### config.mk
export PLATFORM = asap7
export DESIGN_NAME = mips_test_sequencer
export DESIGN_NICKNAME = d
export VERILOG_FILES = /design/src/rtl/mips_test_sequencer.sv
export SDC_FILE = /design/constraint.sdc
export NUM_CORES = 1
export LEC_CHECK = 0
export BUFFER_PORTS_ARGS = -buffer_cell BUFx4_ASAP7_75t_R
export CORE_MARGIN = 1
export CORE_UTILIZATION = 35
export CORNER = BC
export CTS_CLUSTER_DIAMETER = 10
export DETAILED_ROUTE_END_ITERATION = 12
export GPL_ROUTABILITY_DRIVEN = 0
export PLACE_DENSITY = 0.65
export SYNTH_ARGS = -nofsm -noshare
export SYNTH_HDL_FRONTEND = slang
export SYNTH_SLANG_ARGS = --single-unit
### constraint.sdc
# times in ps, capacitances in fF
create_clock -name i_clk -period 670 [get_ports i_clk]
set_input_delay 67 -clock i_clk [delete_from_list [all_inputs] [get_ports i_clk]]
set_output_delay 67 -clock i_clk [all_outputs]
set_load 10 [all_outputs]
### src/rtl/mips_test_sequencer.sv
// Bring-up sequencer for the MIPS32 pipeline: init register bank, load program, run, dump registers.
// Optional RUN cycle counter on o_cycle_count enabled by defining SEQ_CYCLE_COUNT_EN.
`timescale 1ns/1ps
module mips_test_sequencer #(
  parameter  int DATA_W     = 32,
  parameter  int NUM_REGS   = 32,
  parameter  int PROG_DEPTH = 16,
  parameter  int RUN_CYCLES = 40,
  parameter  int DUMP_FIRST = 0,
  parameter  int DUMP_COUNT = 3,
  localparam int RIDX_W     = $clog2(NUM_REGS),
  localparam int PA_W       = $clog2(PROG_DEPTH),
  localparam int CNT_W      = 16
) (
  input  logic              i_clk,
  input  logic              i_rst_n,
  input  logic              i_start,
  input  logic              i_prog_valid,
  output logic              o_prog_ready,
  input  logic [DATA_W-1:0] i_prog_data,
  input  logic              i_prog_last,
  output logic              o_imem_we,
  output logic [PA_W-1:0]   o_imem_addr,
  output logic [DATA_W-1:0] o_imem_wdata,
  output logic              o_rf_we,
  output logic [RIDX_W-1:0] o_rf_waddr,
  output logic [DATA_W-1:0] o_rf_wdata,
  output logic [RIDX_W-1:0] o_rf_raddr,
  input  logic [DATA_W-1:0] i_rf_rdata,
  output logic              o_cpu_init,
  output logic              o_cpu_run,
  input  logic              i_cpu_halted,
  output logic              o_dump_valid,
  input  logic              i_dump_ready,
  output logic [RIDX_W-1:0] o_dump_idx,
  output logic [DATA_W-1:0] o_dump_data,
  output logic [PA_W:0]     o_prog_words,
  output logic              o_busy,
  output logic              o_done,
  output logic              o_timeout,
  output logic [CNT_W-1:0]  o_cycle_count
);

  localparam int DLAST = (DUMP_COUNT > 0) ? DUMP_COUNT - 1 : 0;

  typedef enum logic [2:0] {
    S_IDLE, S_INIT, S_LOAD, S_CINIT, S_RUN, S_DRD, S_DWAIT, S_DONE
  } state_t;

  state_t              r_state;
  logic                r_prog_ready, r_imem_we, r_rf_we, r_cpu_init, r_cpu_run;
  logic                r_dump_valid, r_busy, r_done, r_timeout;
  logic [PA_W-1:0]     r_imem_addr;
  logic [DATA_W-1:0]   r_imem_wdata, r_rf_wdata;
  logic [RIDX_W-1:0]   r_rf_waddr, r_rf_raddr, r_dump_idx;
  logic [PA_W:0]       r_prog_words;
  logic [CNT_W-1:0]    r_run_cnt;
  logic [RIDX_W:0]     r_di;
  logic                w_start_ok;

  assign w_start_ok = i_start && (r_state == S_IDLE || r_state == S_DONE);

  always_ff @(posedge i_clk or negedge i_rst_n) begin
    if (!i_rst_n) begin
      r_state      <= S_IDLE;
      r_prog_ready <= 1'b0;
      r_imem_we    <= 1'b0;
      r_imem_addr  <= '0;
      r_imem_wdata <= '0;
      r_rf_we      <= 1'b0;
      r_rf_waddr   <= '0;
      r_rf_wdata   <= '0;
      r_rf_raddr   <= '0;
      r_cpu_init   <= 1'b0;
      r_cpu_run    <= 1'b0;
      r_dump_valid <= 1'b0;
      r_dump_idx   <= '0;
      r_prog_words <= '0;
      r_busy       <= 1'b0;
      r_done       <= 1'b0;
      r_timeout    <= 1'b0;
      r_run_cnt    <= '0;
      r_di         <= '0;
    end else begin
      r_imem_we  <= 1'b0;
      r_cpu_init <= 1'b0;
      case (r_state)
        S_IDLE, S_DONE: if (w_start_ok) begin
          r_state      <= S_INIT;
          r_busy       <= 1'b1;
          r_done       <= 1'b0;
          r_rf_we      <= 1'b1;
          r_rf_waddr   <= '0;
          r_rf_wdata   <= '0;
          r_prog_words <= '0;
          r_timeout    <= 1'b0;
        end
        S_INIT: begin
          if (r_rf_waddr == RIDX_W'(NUM_REGS - 1)) begin
            r_rf_we      <= 1'b0;
            r_prog_ready <= 1'b1;
            r_state      <= S_LOAD;
          end else begin
            r_rf_waddr <= r_rf_waddr + 1'b1;
            r_rf_wdata <= DATA_W'(r_rf_waddr + 1'b1);
          end
        end
        S_LOAD: if (i_prog_valid && r_prog_ready) begin
          r_imem_we    <= 1'b1;
          r_imem_addr  <= r_prog_words[PA_W-1:0];
          r_imem_wdata <= i_prog_data;
          r_prog_words <= r_prog_words + 1'b1;
          // Ready is registered, so it must drop on the edge of the final accepted beat.
          if (i_prog_last || r_prog_words == (PA_W+1)'(PROG_DEPTH - 1)) begin
            r_prog_ready <= 1'b0;
            r_cpu_init   <= 1'b1;
            r_state      <= S_CINIT;
          end
        end
        S_CINIT: begin
          r_cpu_run <= 1'b1;
          r_run_cnt <= '0;
          r_state   <= S_RUN;
        end
        S_RUN: begin
          r_run_cnt <= r_run_cnt + 1'b1;
          if (i_cpu_halted || r_run_cnt == CNT_W'(RUN_CYCLES - 1)) begin
            r_cpu_run  <= 1'b0;
            r_timeout  <= !i_cpu_halted;
            r_rf_raddr <= RIDX_W'(DUMP_FIRST);
            r_di       <= '0;
            if (DUMP_COUNT == 0) begin
              r_done  <= 1'b1;
              r_busy  <= 1'b0;
              r_state <= S_DONE;
            end else begin
              r_state <= S_DRD;
            end
          end
        end
        S_DRD: begin
          r_dump_valid <= 1'b1;
          r_dump_idx   <= r_rf_raddr;
          r_state      <= S_DWAIT;
        end
        S_DWAIT: if (i_dump_ready) begin
          r_dump_valid <= 1'b0;
          if (r_di == (RIDX_W+1)'(DLAST)) begin
            r_done  <= 1'b1;
            r_busy  <= 1'b0;
            r_state <= S_DONE;
          end else begin
            r_di       <= r_di + 1'b1;
            r_rf_raddr <= r_rf_raddr + 1'b1;
            r_state    <= S_DRD;
          end
        end
        default: r_state <= S_IDLE;
      endcase
    end
  end

`ifdef SEQ_CYCLE_COUNT_EN
  logic [CNT_W-1:0] r_cyc;
  always_ff @(posedge i_clk or negedge i_rst_n) begin
    if (!i_rst_n)                             r_cyc <= '0;
    else if (w_start_ok)                      r_cyc <= '0;
    else if (r_state == S_RUN && r_cyc != '1) r_cyc <= r_cyc + 1'b1;
  end
  assign o_cycle_count = r_cyc;
`else
  assign o_cycle_count = '0;
`endif

  // Read address is held through the wait state, so the registered read data stays stable.
  assign o_dump_data  = r_dump_valid ? i_rf_rdata : '0;
  assign o_prog_ready = r_prog_ready;
  assign o_imem_we    = r_imem_we;
  assign o_imem_addr  = r_imem_addr;
  assign o_imem_wdata = r_imem_wdata;
  assign o_rf_we      = r_rf_we;
  assign o_rf_waddr   = r_rf_waddr;
  assign o_rf_wdata   = r_rf_wdata;
  assign o_rf_raddr   = r_rf_raddr;
  assign o_cpu_init   = r_cpu_init;
  assign o_cpu_run    = r_cpu_run;
  assign o_dump_valid = r_dump_valid;
  assign o_dump_idx   = r_dump_idx;
  assign o_prog_words = r_prog_words;
  assign o_busy       = r_busy;
  assign o_done       = r_done;
  assign o_timeout    = r_timeout;

endmodule

### asap7_excerpts/config.mk
# From asap7/config.mk (excerpt)
# The design's config.mk overrides what is set with ?=.
export DONT_USE_CELLS          = *x1p*_ASAP7* *xp*_ASAP7*
export DONT_USE_CELLS          += SDF* ICG*
export IO_PLACER_H             ?= M4
export IO_PLACER_V             ?= M5
export PLACE_DENSITY ?= 0.60
export MIN_ROUTING_LAYER       ?= M2
export MIN_CLK_ROUTING_LAYER   ?= M4
export MAX_ROUTING_LAYER       ?= M7
### asap7_excerpts/tech.lef
# From asap7/lef/asap7_tech_1x_201209.lef (excerpt)
LAYER M2
  TYPE ROUTING ;
  DIRECTION HORIZONTAL ;
  WIDTH 0.018 ;
  PITCH 0.045 0.036 ;
END M2
LAYER M3
  TYPE ROUTING ;
  DIRECTION VERTICAL ;
  PITCH 0.036 ;
  WIDTH 0.018 ;
END M3
LAYER M4
  TYPE ROUTING ;
  DIRECTION HORIZONTAL ;
  PITCH 0.048 ;
  WIDTH 0.024 ;
END M4
LAYER M5
  TYPE ROUTING ;
  DIRECTION VERTICAL ;
  PITCH 0.048 ;
  WIDTH 0.024 ;
END M5
LAYER M6
  TYPE ROUTING ;
  DIRECTION HORIZONTAL ;
  PITCH 0.064 ;
  WIDTH 0.032 ;
END M6
LAYER M7
  TYPE ROUTING ;
  DIRECTION VERTICAL ;
  PITCH 0.064 ;
  WIDTH 0.032 ;
  TYPE ROUTING ;
  DIRECTION VERTICAL ;
END M7
# From asap7/lef/asap7sc7p5t_28_R_1x_220121a.lef (excerpt)
SITE asap7sc7p5t
  CLASS CORE ;
  SIZE 0.054 BY 0.270 ;
END asap7sc7p5t
### asap7_excerpts/setRC.tcl
# From asap7/setRC.tcl (excerpt)
# kohm/um and fF/um, for estimates until the routed wires are extracted.
set_layer_rc -layer M2 -resistance 4.62311E-02 -capacitance 1.84542E-01
set_layer_rc -layer M3 -resistance 3.63251E-02 -capacitance 1.53955E-01
set_layer_rc -layer M4 -resistance 2.03083E-02 -capacitance 1.89434E-01
set_layer_rc -layer M5 -resistance 1.93005E-02 -capacitance 1.71593E-01
set_layer_rc -layer M6 -resistance 1.18619E-02 -capacitance 1.76146E-01
set_layer_rc -layer M7 -resistance 1.25311E-02 -capacitance 1.47030E-01
set_wire_rc -signal -resistance 3.23151E-02 -capacitance 1.73323E-01
set_wire_rc -clock -resistance 5.13971E-02 -capacitance 1.44549E-01
### asap7_excerpts/cells.lib
/* Excerpt of the cell library that the flow read, with its values unchanged. It holds, for a
   selection of cell families, the type with the most total area after synthesis of run 1. Some
   cells of the worst setup path after synthesis of run 1 are included. Some of that path's arcs
   have their delay table, in full. Units and nominal conditions, the same in each file, are given
   once. Everything else is left out. */
/* asap7/lib/NLDM/asap7sc7p5t_AO_RVT_FF_nldm_211120.lib.gz */
library (asap7sc7p5t_AO_RVT_FF_nldm_211120) {
  delay_model : table_lookup;
  capacitive_load_unit (1,ff);
  leakage_power_unit : "1pW";
  time_unit : "1ps";
  voltage_unit : "1V";
  input_threshold_pct_fall : 50;
  input_threshold_pct_rise : 50;
  nom_temperature : 0;
  nom_voltage : 0.77;
  output_threshold_pct_fall : 50;
  output_threshold_pct_rise : 50;
  slew_lower_threshold_pct_fall : 10;
  slew_lower_threshold_pct_rise : 10;
  slew_upper_threshold_pct_fall : 90;
  slew_upper_threshold_pct_rise : 90;
  operating_conditions (PVT_0P77V_0C) {
    process : 1;
    temperature : 0;
    voltage : 0.77;
  }
  cell (AO21x1_ASAP7_75t_R) {
    area : 0.08748;
    leakage_power () {
      value : 82.0151;
    }
    pin (Y) {
      direction : output;
      function : "(A1 * A2) + (B)";
    }
    pin (A1) {
      direction : input;
      capacitance : 0.620008;
      rise_capacitance : 0.620008;
      fall_capacitance : 0.611597;
    }
    pin (A2) {
      direction : input;
      capacitance : 0.634173;
      rise_capacitance : 0.634173;
      fall_capacitance : 0.634001;
    }
    pin (B) {
      direction : input;
      capacitance : 0.634463;
      rise_capacitance : 0.626818;
      fall_capacitance : 0.634463;
    }
  }
}
/* asap7/lib/NLDM/asap7sc7p5t_INVBUF_RVT_FF_nldm_220122.lib.gz */
library (asap7sc7p5t_INVBUF_RVT_FF_nldm_211120) {
  cell (BUFx2_ASAP7_75t_R) {
    area : 0.0729;
    leakage_power () {
      value : 86.9786;
    }
    pin (Y) {
      direction : output;
      function : "A";
    }
    pin (A) {
      direction : input;
      capacitance : 0.577042;
      rise_capacitance : 0.577042;
      fall_capacitance : 0.576706;
    }
  }
}
/* asap7/lib/NLDM/asap7sc7p5t_SIMPLE_RVT_FF_nldm_211120.lib.gz */
library (asap7sc7p5t_SIMPLE_RVT_FF_nldm_250407) {
  lu_table_template (delay_template_7x7) {
    variable_1 : input_net_transition;
    variable_2 : total_output_net_capacitance;
  }
  cell (AND2x2_ASAP7_75t_R) {
    area : 0.08748;
    cell_leakage_power : 91.3895;
    leakage_power () {
      value : 91.3895;
    }
    pin (Y) {
      direction : output;
      function : "(A * B)";
    }
    pin (A) {
      direction : input;
      capacitance : 0.565527;
      rise_capacitance : 0.565527;
      fall_capacitance : 0.554236;
    }
    pin (B) {
      direction : input;
      capacitance : 0.577011;
      rise_capacitance : 0.576139;
      fall_capacitance : 0.577011;
    }
  }
  cell (OR3x2_ASAP7_75t_R) {
    area : 0.10206;
    pin (Y) {
      direction : output;
      function : "(A) + (B) + (C)";
      timing () {
        related_pin : "B";
        timing_sense : positive_unate;
        timing_type : combinational;
        cell_fall (delay_template_7x7) {
          index_1 ("5, 10, 20, 40, 80, 160, 320");
          index_2 ("1.44, 2.88, 5.76, 11.52, 23.04, 46.08, 92.16");
          values ( \
            "23.9023, 26.8267, 31.5432, 39.4717, 53.6361, 80.7003, 134.334", \
            "24.965, 27.8852, 32.607, 40.5387, 54.7085, 81.7863, 135.418", \
            "27.2098, 30.1221, 34.8466, 42.7785, 56.9524, 84.0419, 137.67", \
            "31.377, 34.3458, 39.1263, 47.0778, 61.2802, 88.3873, 141.991", \
            "37.87, 40.9262, 45.8467, 53.9963, 68.4202, 95.6369, 149.232", \
            "48.1023, 51.3454, 56.4928, 64.7899, 79.3269, 106.657, 160.408", \
            "64.4479, 68.0027, 73.5497, 82.2485, 97.0238, 124.364, 178.1" \
          );
        }
      }
    }
    pin (A) {
      direction : input;
      capacitance : 0.654571;
      rise_capacitance : 0.654571;
      fall_capacitance : 0.653536;
    }
    pin (B) {
      direction : input;
      capacitance : 0.613134;
      rise_capacitance : 0.601292;
      fall_capacitance : 0.613134;
    }
    pin (C) {
      direction : input;
      capacitance : 0.643408;
      rise_capacitance : 0.630368;
      fall_capacitance : 0.643408;
    }
  }
}
/* asap7/lib/NLDM/asap7sc7p5t_SEQ_RVT_FF_nldm_220123.lib */
library (asap7sc7p5t_SEQ_RVT_FF_nldm_220123) {
  lu_table_template (delay_template_7x7) {
    variable_1 : input_net_transition;
    variable_2 : total_output_net_capacitance;
  }
  cell (DFFASRHQNx1_ASAP7_75t_R) {
    area : 0.37908;
    leakage_power () {
      value : 190.671;
    }
    pin (QN) {
      direction : output;
      function : "IQN";
      timing () {
        related_pin : "CLK";
        timing_sense : non_unate;
        timing_type : rising_edge;
        cell_fall (delay_template_7x7) {
          index_1 ("5, 10, 20, 40, 80, 160, 320");
          index_2 ("0.72, 1.44, 2.88, 5.76, 11.52, 23.04, 46.08");
          values ( \
            "36.5224, 40.4407, 46.7566, 56.3899, 71.9257, 99.6584, 153.253", \
            "38.0546, 41.9779, 48.2945, 57.9249, 73.4601, 101.169, 154.744", \
            "40.8568, 44.7739, 51.0991, 60.73, 76.2625, 103.966, 157.508", \
            "45.0069, 48.9207, 55.2367, 64.8754, 80.4174, 108.155, 161.747", \
            "50.5199, 54.4289, 60.7485, 70.3828, 85.9414, 113.695, 167.257", \
            "57.7569, 61.6462, 67.9493, 77.5765, 93.1119, 120.851, 174.49", \
            "66.8251, 70.6945, 76.9778, 86.5942, 102.135, 129.85, 183.41" \
          );
        }
      }
    }
    pin (CLK) {
      direction : input;
      capacitance : 0.503152;
      rise_capacitance : 0.503152;
      fall_capacitance : 0.502958;
    }
    pin (D) {
      direction : input;
      capacitance : 0.623429;
      rise_capacitance : 0.623429;
      fall_capacitance : 0.620511;
    }
    pin (RESETN) {
      direction : input;
      capacitance : 0.802909;
      rise_capacitance : 0.802909;
      fall_capacitance : 0.800303;
    }
    pin (SETN) {
      direction : input;
      capacitance : 1.16446;
      rise_capacitance : 1.16211;
      fall_capacitance : 1.16446;
    }
    ff (IQN,IQNN) {
      clear : "!SETN";
      clocked_on : "CLK";
      next_state : "!D";
      preset : "!RESETN";
    }
  }
}
## Cells and area after synthesis of run 1, for the excerpt's cell types

Cells by type:

| cell type | count | area of all instances (um^2) |
|---|---|---|
| DFFASRHQNx1 | 91 | 34.496 |
| AND2x2 | 77 | 6.736 |
| AO21x1 | 63 | 5.511 |
| BUFx2 | 68 | 4.957 |
| OR3x2 | 3 | 0.306 |
| types not in the excerpt (28) | 254 | 20.514 |
| all cells | 556 | 72.521 |

## Worst setup path after synthesis of run 1, arc by arc

Ideal clock, no wire load.

- Kind: reg-to-reg
- Launch clock arrival: 0.0 ps

Arcs:

| cell type | timing arc | transitions | slew at the input (ps) | load (fF) | arc delay (ps) | output arrival (ps) |
|---|---|---|---|---|---|---|
| DFFASRHQNx1 | CLK to QN | rise to fall | 0.0 | 1.33 | 38.3 | 38.3 |
| BUFx6f | A to Y | fall to fall | 18.3 | 5.26 | 17.3 | 55.6 |
| OR3x2 | C to Y | fall to fall | 8.2 | 1.89 | 25.9 | 81.5 |
| OR3x2 | C to Y | fall to fall | 11.7 | 3.37 | 29.3 | 110.8 |
| OR3x2 | B to Y | fall to fall | 15.3 | 3.58 | 30.2 | 141.0 |
| OR4x2 | D to Y | fall to fall | 16.0 | 3.59 | 37.9 | 178.9 |
| OA211x2 | A2 to Y | fall to fall | 18.0 | 0.64 | 24.4 | 203.3 |
| AO21x2 | B to Y | fall to fall | 9.2 | 0.62 | 17.7 | 221.1 |

- Arrival time: 221.1 ps
- Data required time: 664.8 ps
- Slack: 443.7 ps

==> results_dict.tcl, run 1 <==
set metrics [dict create \
    route.vias.total 5341 \
    slew_violations 0 \
    clockBufferDepth 2 \
    clk_latency_ps 49 \
    io_buffers 173 \
    crit_family "buffers and inverters" \
    cts_sinks 91 \
    synth-seq-area-share_pct 47.6 \
    place_area_sq_um 93.8 \
    arrival_ps 393 \
    ys_warn_count 1 \
    place_hpwl_mm 1.22 \
    path_buf_inv 2 \
    worstPathRequired_ps 705 \
    ys_types 33 \
    max_cap_violations 0 \
    stdcell_area_sq_um 95.8 \
    antenna-diode-count 0 \
    dr_wl_m3_um 708 \
    route.detailed.drc 0 \
    grt_pass1_wl_mm 2.47 \
    critPathSlowestCell "INVx1" \
    area_growth_pct 32.1 \
    wl_m2_um 580 \
    ant_nets 0 \
    grt_max_degree 92 \
    numCtsBuffers 9 \
    hp-class "input port to async pin" \
    post_cts_resized 0 \
    fmax_ghz 2.80 \
    clk_pin_slew_ps 21 \
    hold_viol 0 \
    die_w_um 16.4 \
    cp_max_fo 42 \
    finalNetCount 873 \
    final_common_cell "BUFx4" \
    via_per_inst 5.85 \
    synth_top_cells_by_area "DFFASRHQNx1, AND2x2, AO21x1, BUFx2, INVx1" \
    max_slew_margin_pct 20.9 \
    tns_ps 0 \
    syn_inst 556 \
    avgSynthCellArea_sq_um 0.130 \
    fin_worst_skew_ps 3.84 \
    synth-main-ff-cell "DFFASRHQNx1" \
    worstSetupPathType "register to register" \
    synth.largest_area_cell "DFFASRHQNx1" \
    post-route-period-util_pct 53.4 \
    synth_top_area_share_pct 47.6 \
    grt_usage_pct 7.08 \
    cts_htree_levels 3 \
    finalSetupViolCount 0 \
    initial_utilization_pct 35.3 \
    wire_per_inst_um 1.74 \
    die_area_sq_um 269 \
    drtPass1Iterations 4 \
    grt_pass1_vias 5046 \
    synth_area_sq_um 72.5 \
    postCtsHoldBufs 0 \
    rows 53 \
    peakVddDrop_mv 2.97 \
    m4_length_um 191 \
    crit_chain "NAND2x1, OR3x1, BUFx3, INVx1, AND2x2, AO21x1" \
    p_leak_nw 52.2 \
    synth-seq-cells 91 \
    max_stage_delay_ps 110 \
    drt-total-wl_mm 1.59 \
    utilization_pct 46.6 \
    drtIter0Drc 171 \
    cts_tree "built" \
    clk_root_buffer_cell "BUFx4" \
    start_kind "register" \
    run_status "completed" \
    overflow 0 \
    rsz0062_at_grt "false" \
    worst_pin_slew_ps 253 \
    coreArea_sq_um 206 \
    postCtsSetupBuffers 0 \
    pin_count 216 \
    period_needed_ps 358 \
    fin_cells 913 \
    die_h_um 16.4 \
    drive_above_1_share_pct 39.0 \
    nFillCells 1105 \
    placedCellCount 897 \
    p_per_area_nw_per_um2 7970 \
    end_kind "register" \
    async_flop_share_pct 100 \
    final_cell_mix "BUFx4, INVx1, DFFASRHQNx1, TIEHIx1, AND2x2" \
]
[worst register-to-register path: cells and delay by family, from the launching register on]
family,cells,stage delay (ps)
buffers and inverters,2,157
AND/OR/NAND/NOR,3,97
flip-flops,1,78
AO/OA/AOI/OAI,1,12
[report_power, final]
part / internal [mW] / switching, mW / leakage [nW]
combinational: 0.163 / 0.254 / 41.6
sequential: 0.182 / 0.0466 / 9.45
clock: 0.0412 / 0.0769 / 1.18
total: 0.386 / 0.378 / 52.2
[stage by stage]
| step | hold slack [ps] | power (mW) | worst slack (ps) |
|---|---|---|---|
| 4_1_cts | 38.8 | 0.768 | 323 |
| 2_1_floorplan | 37.1 | 0.573 | 444 |
| 3_5_place_dp | 39.1 | 0.651 | 328 |
| 6_report | 31.1 | 0.763 | 312 |
| 3_3_place_gp | 39.2 | 0.650 | 329 |
| 5_1_grt | 39.0 | 0.791 | 300 |
[layer usage]
layer  track usage (%)  up-vias  part of all wire [%]
M6                   0        0                     0
M4                2.89      113                    12
M1                   -     2082                     -
M5                3.13        0                   6.8
M7                   0        -                     0
M2                15.8     2814                    37
M3                13.2      332                    45
[area by class of cell]
type	instances	area [sq um]	area share, %
inverters	92	4.02	4.20
clock buffers	10	0.991	1.03
flip-flops and latches	91	34.5	36.0
well taps	106	3.09	3.23
repair buffers	174	17.7	18.5
clock inverters	6	1.01	1.05
tie cells	133	5.82	6.07
multi-input cells	301	28.7	29.9
[cells in the mapped netlist, types with 2 or more instances]
master       instances
AND4x1               4
OR2x2               11
AND5x1               2
OA211x2              5
OAI21x1             13
AND2x2              77
INVx1               92
OR4x2                2
AO21x1              63
NAND2x1             20
AND3x1              20
OAI22x1              3
DFFASRHQNx1         91
OR5x1                2
OR3x1               15
AO32x1               4
AOI21x1              9
BUFx6f               2
BUFx2               68
OR3x2                3
OA22x2               2
OR4x1                4
OA21x2              21
NOR2x1              13
XNOR2x2              2
[state kept, by name, indices dropped and copies added, names as in the netlist]
register and cells:
o_imem_wdata 32, r_run_cnt 16, r_di 6, o_dump_idx 5, o_prog_words 5, o_rf_raddr 5
o_imem_addr 4, o_rf_waddr 4, r_state 3, o_rf_wdata 2, o_busy 1, o_cpu_init 1
o_cpu_run 1, o_done 1, o_dump_valid 1, o_imem_we 1, o_prog_ready 1, o_rf_we 1
o_timeout 1
[logic make-up after synthesis]
group | count (synthesis) | synth area share (%)
compound gates | 123 | 17.1
other cells | 2 | 0.121
simple gates | 176 | 22.0
xor+xnor | 2 | 0.442
flops | 91 | 47.6
buf+inv | 162 | 12.8
[final timing paths]
| path | from | end | slack (ps) | cells after the start |
|---|---|---|---|---|
| max | r_state[2]$_DFFE_PN0P_ | o_imem_wdata[10]$_DFFE_PN0P_ | 312 | 6 |
| min | i_rst_n | r_run_cnt[9]$_DFFE_PN0P_ | 31 | 1 |
| max reg2reg | r_state[2]$_DFFE_PN0P_ | o_imem_wdata[10]$_DFFE_PN0P_ | 312 | 6 |
| min reg2reg | o_rf_we$_DFFE_PN0P_ | o_rf_we$_DFFE_PN0P_ | 39 | 1 |
| max in group asynchronous | i_rst_n | o_imem_wdata[28]$_DFFE_PN0P_ | 571 | 1 |
| min in group i_clk | o_rf_we$_DFFE_PN0P_ | o_rf_we$_DFFE_PN0P_ | 39 | 1 |
Note: power is estimated with default switching activity, not from simulation.
==> run 2: changes to the inputs <==
PLACE_DENSITY = 0.67   (was 0.65)
clock period = 310 ps   (was 670 ps; I/O delays follow)
==> run 2 against run 1 <==
Non-clock buffer count rose by 3. Die area stayed put. Sequential power up 110%. Clock power grew 130%. Critical path type unchanged.
==> results_dict.tcl, run 2 (synthesized netlist as in run 1, its figures left out) <==
set metrics [dict create \
    seqPwrFrac_pct 28.7 \
    worstPathRequired_ps 348 \
    period_needed_ps 257 \
    die_area_sq_um 269 \
    initial_utilization_pct 35.3 \
    max_cap_violations 0 \
    power_mw 1.67 \
    numCtsBuffers 9 \
    largest_reg_flops 32 \
    tns_ps 0 \
    max_slew_margin_pct 42.9 \
    finalSetupViolCount 0 \
    peakVddDrop_mv 6.17 \
    final_cell_mix "BUFx4, INVx1, DFFASRHQNx1, TIEHIx1, AND2x2" \
    rows 53 \
    p_switching_uw 833 \
    fmax_ghz 3.88 \
    end_kind "register" \
    final_common_cell "BUFx4" \
    slew_violations 0 \
    area_growth_pct 33.2 \
    postCtsSetupBuffers 0 \
    utilization_pct 47.0 \
    finalNetCount 876 \
    drive_above_1_share_pct 39.3 \
    placedCellCount 900 \
    overflow 0 \
    route.vias.total 5428 \
    drtIter0Drc 117 \
    grt_pass1_wl_mm 2.46 \
    antenna-diode-count 0 \
    grt_usage_pct 7.04 \
    run_status "completed" \
    arrival_ps 295 \
    fin_worst_skew_ps 4.33 \
    worstSetupPathType "register to register" \
    rsz0062_at_grt "false" \
    via_per_inst 5.93 \
    place_hpwl_mm 1.22 \
    hold_viol 0 \
    worst_pin_slew_ps 183 \
    io_buffers 173 \
    combinationalPowerShare_pct 55.0 \
    netSwitchingFraction_pct 49.8 \
    post-route-period-util_pct 83.1 \
    postCtsHoldBufs 0 \
    die_h_um 16.4 \
    drtPass1Iterations 3 \
    clockBufferDepth 2 \
    cts_tree "built" \
    clk_root_buffer_cell "BUFx4" \
    p_per_area_nw_per_um2 17300 \
    clk_pin_slew_ps 23 \
    die_w_um 16.4 \
    p_leak_nw 52.6 \
    ant_nets 0 \
    wire_per_inst_um 1.74 \
    fin_cells 916 \
    clk_latency_ps 50 \
    clockPowerShare_pct 16.3 \
    cp_max_fo 39 \
    start_kind "register" \
    post_cts_resized 0 \
    drt-total-wl_mm 1.59 \
    cts_sinks 91 \
    route.detailed.drc 0 \
    grt_max_degree 92 \
    coreArea_sq_um 206 \
    cts_htree_levels 3 \
    grt_pass1_vias 4948 \
    hp-class "input port to register" \
    holdWs_ps 4.57 \
    pin_count 216 \
    power.internal_uw 841 \
]
## run 2: cell count changes in the layout (fill, tap and decap cells not counted), sizes merged
| cell | previous run | this run |
|---|---|---|
| BUF | 184 | 186 |
| CKINVDC | 2 | 4 |
| INV | 96 | 95 |
## run 2: area by class of cell
type / count / area, sq um
clock buffer: 9 / 0.919
clock inverter: 7 / 1.59
fill: 1145 / 109
inverter: 92 / 4.02
multi-input combinational: 301 / 28.7
sequential: 91 / 34.5
tap: 106 / 3.09
tie: 133 / 5.82
timing repair buffer: 177 / 18.0
## run 2: final timing paths
| path | start | endpoint | slack [ps] | cells after the start |
|---|---|---|---|---|
| worst max-delay path | r_state[2]$_DFFE_PN0P_ | o_prog_words[2]$_DFFE_PN0P_ | 53 | 6 |
| worst min-delay path | i_dump_ready | o_dump_valid$_DFFE_PN0P_ | 5 | 3 |
| worst max register to register | r_state[2]$_DFFE_PN0P_ | o_prog_words[2]$_DFFE_PN0P_ | 53 | 6 |
| worst min register to register | o_rf_we$_DFFE_PN0P_ | o_rf_we$_DFFE_PN0P_ | 39 | 1 |
| max in group asynchronous | i_rst_n | o_imem_wdata[19]$_DFFE_PN0P_ | 260 | 1 |
| min in group asynchronous | i_rst_n | r_run_cnt[10]$_DFFE_PN0P_ | 11 | 1 |
## run 2: metal layers
layer | part of all wire (%) | GRT usage (%) | routed length, um
M7 | 0 | 0 | 0
M3 | 43 | 12.7 | 680
M5 | 7.7 | 3.13 | 123
M4 | 13 | 2.95 | 200
M6 | 0 | 0 | 0
M2 | 37 | 16.1 | 586
## run 2: critical path, cell delays in order, from the launching register on
cell and delay (ps):
DFFASRHQNx1 78, NAND2x1 28, OR3x1 28, BUFx3 36, OR3x1 32, XNOR2x2 22, AND2x2 14
## run 2: power by group through the flow
stage	Sequential, mW	Combinational, mW	Clock, mW
2_1_floorplan	0.460	0.778	0
5_1_grt	0.488	0.953	0.290
6_report	0.480	0.920	0.273
3_5_place_dp	0.492	0.924	0
4_1_cts	0.481	0.925	0.279
3_3_place_gp	0.491	0.921	0
## run 2: per-stage QoR
step	area, sq um	worst slack, ps
6_report	96.6	52.5
5_1_grt	96.6	46.1
4_1_cts	96.6	52.8
3_5_place_dp	94.1	56.3
3_3_place_gp	94.1	58.9
2_1_floorplan	78.3	83.7
==> run 3: changes to the inputs <==
ABC_AREA = 1   (was unset)
PLACE_DENSITY = 0.64   (was 0.67)
clock period = 250 ps   (was 310 ps; I/O delays follow)
==> run 3 against run 2 <==
Die area grew 6.4%. Sequential share of layout area shrank 3.6 points. Sequential cell count did not move. Core utilization grew 2.7 points.
==> results_dict.tcl, run 3 <==
set metrics [dict create \
    cts_htree_levels 3 \
    holdWs_ps 2.17 \
    rr_startpoint "r_state[0]$_DFFE_PN0P_" \
    end_kind "register" \
    hp-start "i_prog_data[8]" \
    synth-seq-area-share_pct 44.3 \
    worstPathRequired_ps 288 \
    wl_m2_um 667 \
    io_buffers 173 \
    synth.largest_area_cell "DFFASRHQNx1" \
    die_area_sq_um 286 \
    synth_top_area_share_pct 44.3 \
    wire_per_inst_um 1.60 \
    r2r_cells 7 \
    synth_top_cells_by_area "DFFASRHQNx1, NOR2x1, AO21x1, NAND2x1, BUFx2" \
    path_buf_inv 3 \
    slew_violations 0 \
    synth-seq-cells 91 \
    power_mw 3.47 \
    place_area_sq_um 101 \
    max_cap_violations 0 \
    cts_sinks 91 \
    hp-class "input port to register" \
    yosysMostFrequentCell "INVx1" \
    crit_family "flip-flops" \
    p_per_area_nw_per_um2 32300 \
    drtPass1Iterations 3 \
    ys_types 36 \
    start_kind "register" \
    tns_ps 0 \
    drive_above_1_share_pct 37.1 \
    ant_nets 0 \
    drt-total-wl_mm 1.66 \
    critPathSlowestCell "DFFASRHQNx1" \
    r2r_slack_ps 20 \
    max_slew_margin_pct 67.9 \
    place_hpwl_mm 1.29 \
    grt_max_degree 77 \
    die_w_um 16.9 \
    synth-main-ff-cell "DFFASRHQNx1" \
    max_stage_delay_ps 63 \
    numCtsBuffers 9 \
    syn_inst 605 \
    dr_wl_m3_um 723 \
    worstHoldPathCells 3 \
    largest_reg_flops 32 \
    rows 54 \
    cts_tree "built" \
    die_h_um 16.9 \
    route.detailed.drc 0 \
    clk_pin_slew_ps 23 \
    coreArea_sq_um 217 \
    p_leak_nw 54.9 \
    drtIter0Drc 142 \
    finalSetupViolCount 0 \
    period_needed_ps 230 \
    grt_pass1_vias 5247 \
    grt_usage_pct 6.89 \
    synthTopCellsByCount "INVx1, DFFASRHQNx1, NOR2x1" \
    hold_viol 0 \
    crit_chain "BUFx3, AND3x4, INVx2, NOR2x2, BUFx24, NAND2x1, OA21x2" \
    timing.rr.end "o_imem_addr[3]$_DFFE_PN0P_" \
    cp_max_fo 76 \
    arrival_ps 268 \
    clk_latency_ps 50 \
    final_common_cell "BUFx4" \
    m4_length_um 191 \
    fin_worst_skew_ps 3.82 \
    fmax_ghz 4.34 \
    initial_utilization_pct 35.9 \
    clockBufferDepth 2 \
    async_flop_share_pct 100 \
    avgSynthCellArea_sq_um 0.129 \
    ys_warn_count 1 \
    finalNetCount 999 \
    antenna-diode-count 0 \
    post-route-period-util_pct 92.1 \
    clk_root_buffer_cell "BUFx4" \
    synth_area_sq_um 77.8 \
    hold_path_end "o_imem_wdata[8]$_DFFE_PN0P_" \
    worstSetupPathType "register to register" \
    stdcell_area_sq_um 108 \
    run_status "completed" \
    overflow 0 \
    worst_pin_slew_ps 103 \
    pin_count 216 \
    final_cell_mix "BUFx4, INVx1, DFFASRHQNx1, TIEHIx1, NOR2x1" \
    peakVddDrop_mv 9.27 \
    area_growth_pct 38.2 \
    grt_pass1_wl_mm 2.56 \
    via_per_inst 5.61 \
    rsz0062_at_grt "false" \
    route.vias.total 5843 \
]
[run 3: final cells by class]
cell class                 count  area (sq um)
inverter                     105          4.78
sequential                    91          34.5
tap                          108          3.15
clock inverter                 7          1.33
clock buffer                   9         0.919
timing repair buffer         248          23.8
fill                        1137           109
multi-input combinational    340          33.2
tie                          133          5.82
[run 3: routing by layer]
metal | global-route usage, % | share of wire [%] | vias up
M1 | - | - | 2336
M7 | 0 | 0 | -
M6 | 0 | 0 | 0
M5 | 2.27 | 4.9 | 0
M2 | 16.5 | 40 | 3050
M4 | 3.02 | 11 | 106
M3 | 12.3 | 43 | 351
[run 3: worst reg2reg max path, stage by stage (launching register included)]
cell	delay (ps)
DFFASRHQNx1	63
BUFx3	25
AND3x4	22
INVx2	11
NOR2x2	11
BUFx24	25
NAND2x1	44
OA21x2	19
[run 3: where the power goes]
part | switching, mW | leakage, nW | internal (mW) | total, mW
logic | 1.43 | 43.7 | 0.813 | 2.25
registers | 0.168 | 9.93 | 0.730 | 0.898
clock network | 0.217 | 1.23 | 0.110 | 0.327
total | 1.82 | 54.9 | 1.65 | 3.47
[run 3: what timing repair did]
action | 4_1_cts | 5_1_grt
hold buffers | 44 | 21
endpoints found under the hold margin | 76 | 21
gates resized for setup | 0 | 0
setup buffers | 0 | 0
[run 3: stage by stage]
step	instances	util [%]	setup slack (ps)
after floorplan	736	-	44.2
after global placement	960	46.4	29.4
after detailed placement	960	46.4	26.8
after CTS	1020	48.9	20.4
after global routing	1041	49.7	12.6
final	1041	49.7	19.7
[run 3: how the worst max path moves through the flow]
stage	from	to	slack, ps	depth (start not counted)
after floorplan	r_state[2]$_DFFE_PN0P_	o_prog_words[0]$_DFFE_PN0P_	44	8
after CTS	o_dump_valid$_DFFE_PN0P_	o_dump_data[11]	20	4
final	r_state[0]$_DFFE_PN0P_	o_imem_addr[3]$_DFFE_PN0P_	20	7
after global placement	r_state[2]$_DFFE_PN0P_	o_prog_words[0]$_DFFE_PN0P_	29	8
after global routing	o_dump_valid$_DFFE_PN0P_	o_dump_data[11]	13	4
after detailed placement	r_state[2]$_DFFE_PN0P_	o_prog_words[0]$_DFFE_PN0P_	27	8
[run 3: kinds of logic after synthesis]
logic type / Yosys count / share of synthesized area (%)
buffers and inverters: 172 / 12.9
XOR/XNOR: 4 / 0.824
AO/OA/AOI/OAI: 127 / 16.9
other: 2 / 0.112
flip-flops: 91 / 44.3
AND/OR/NAND/NOR: 209 / 25.0
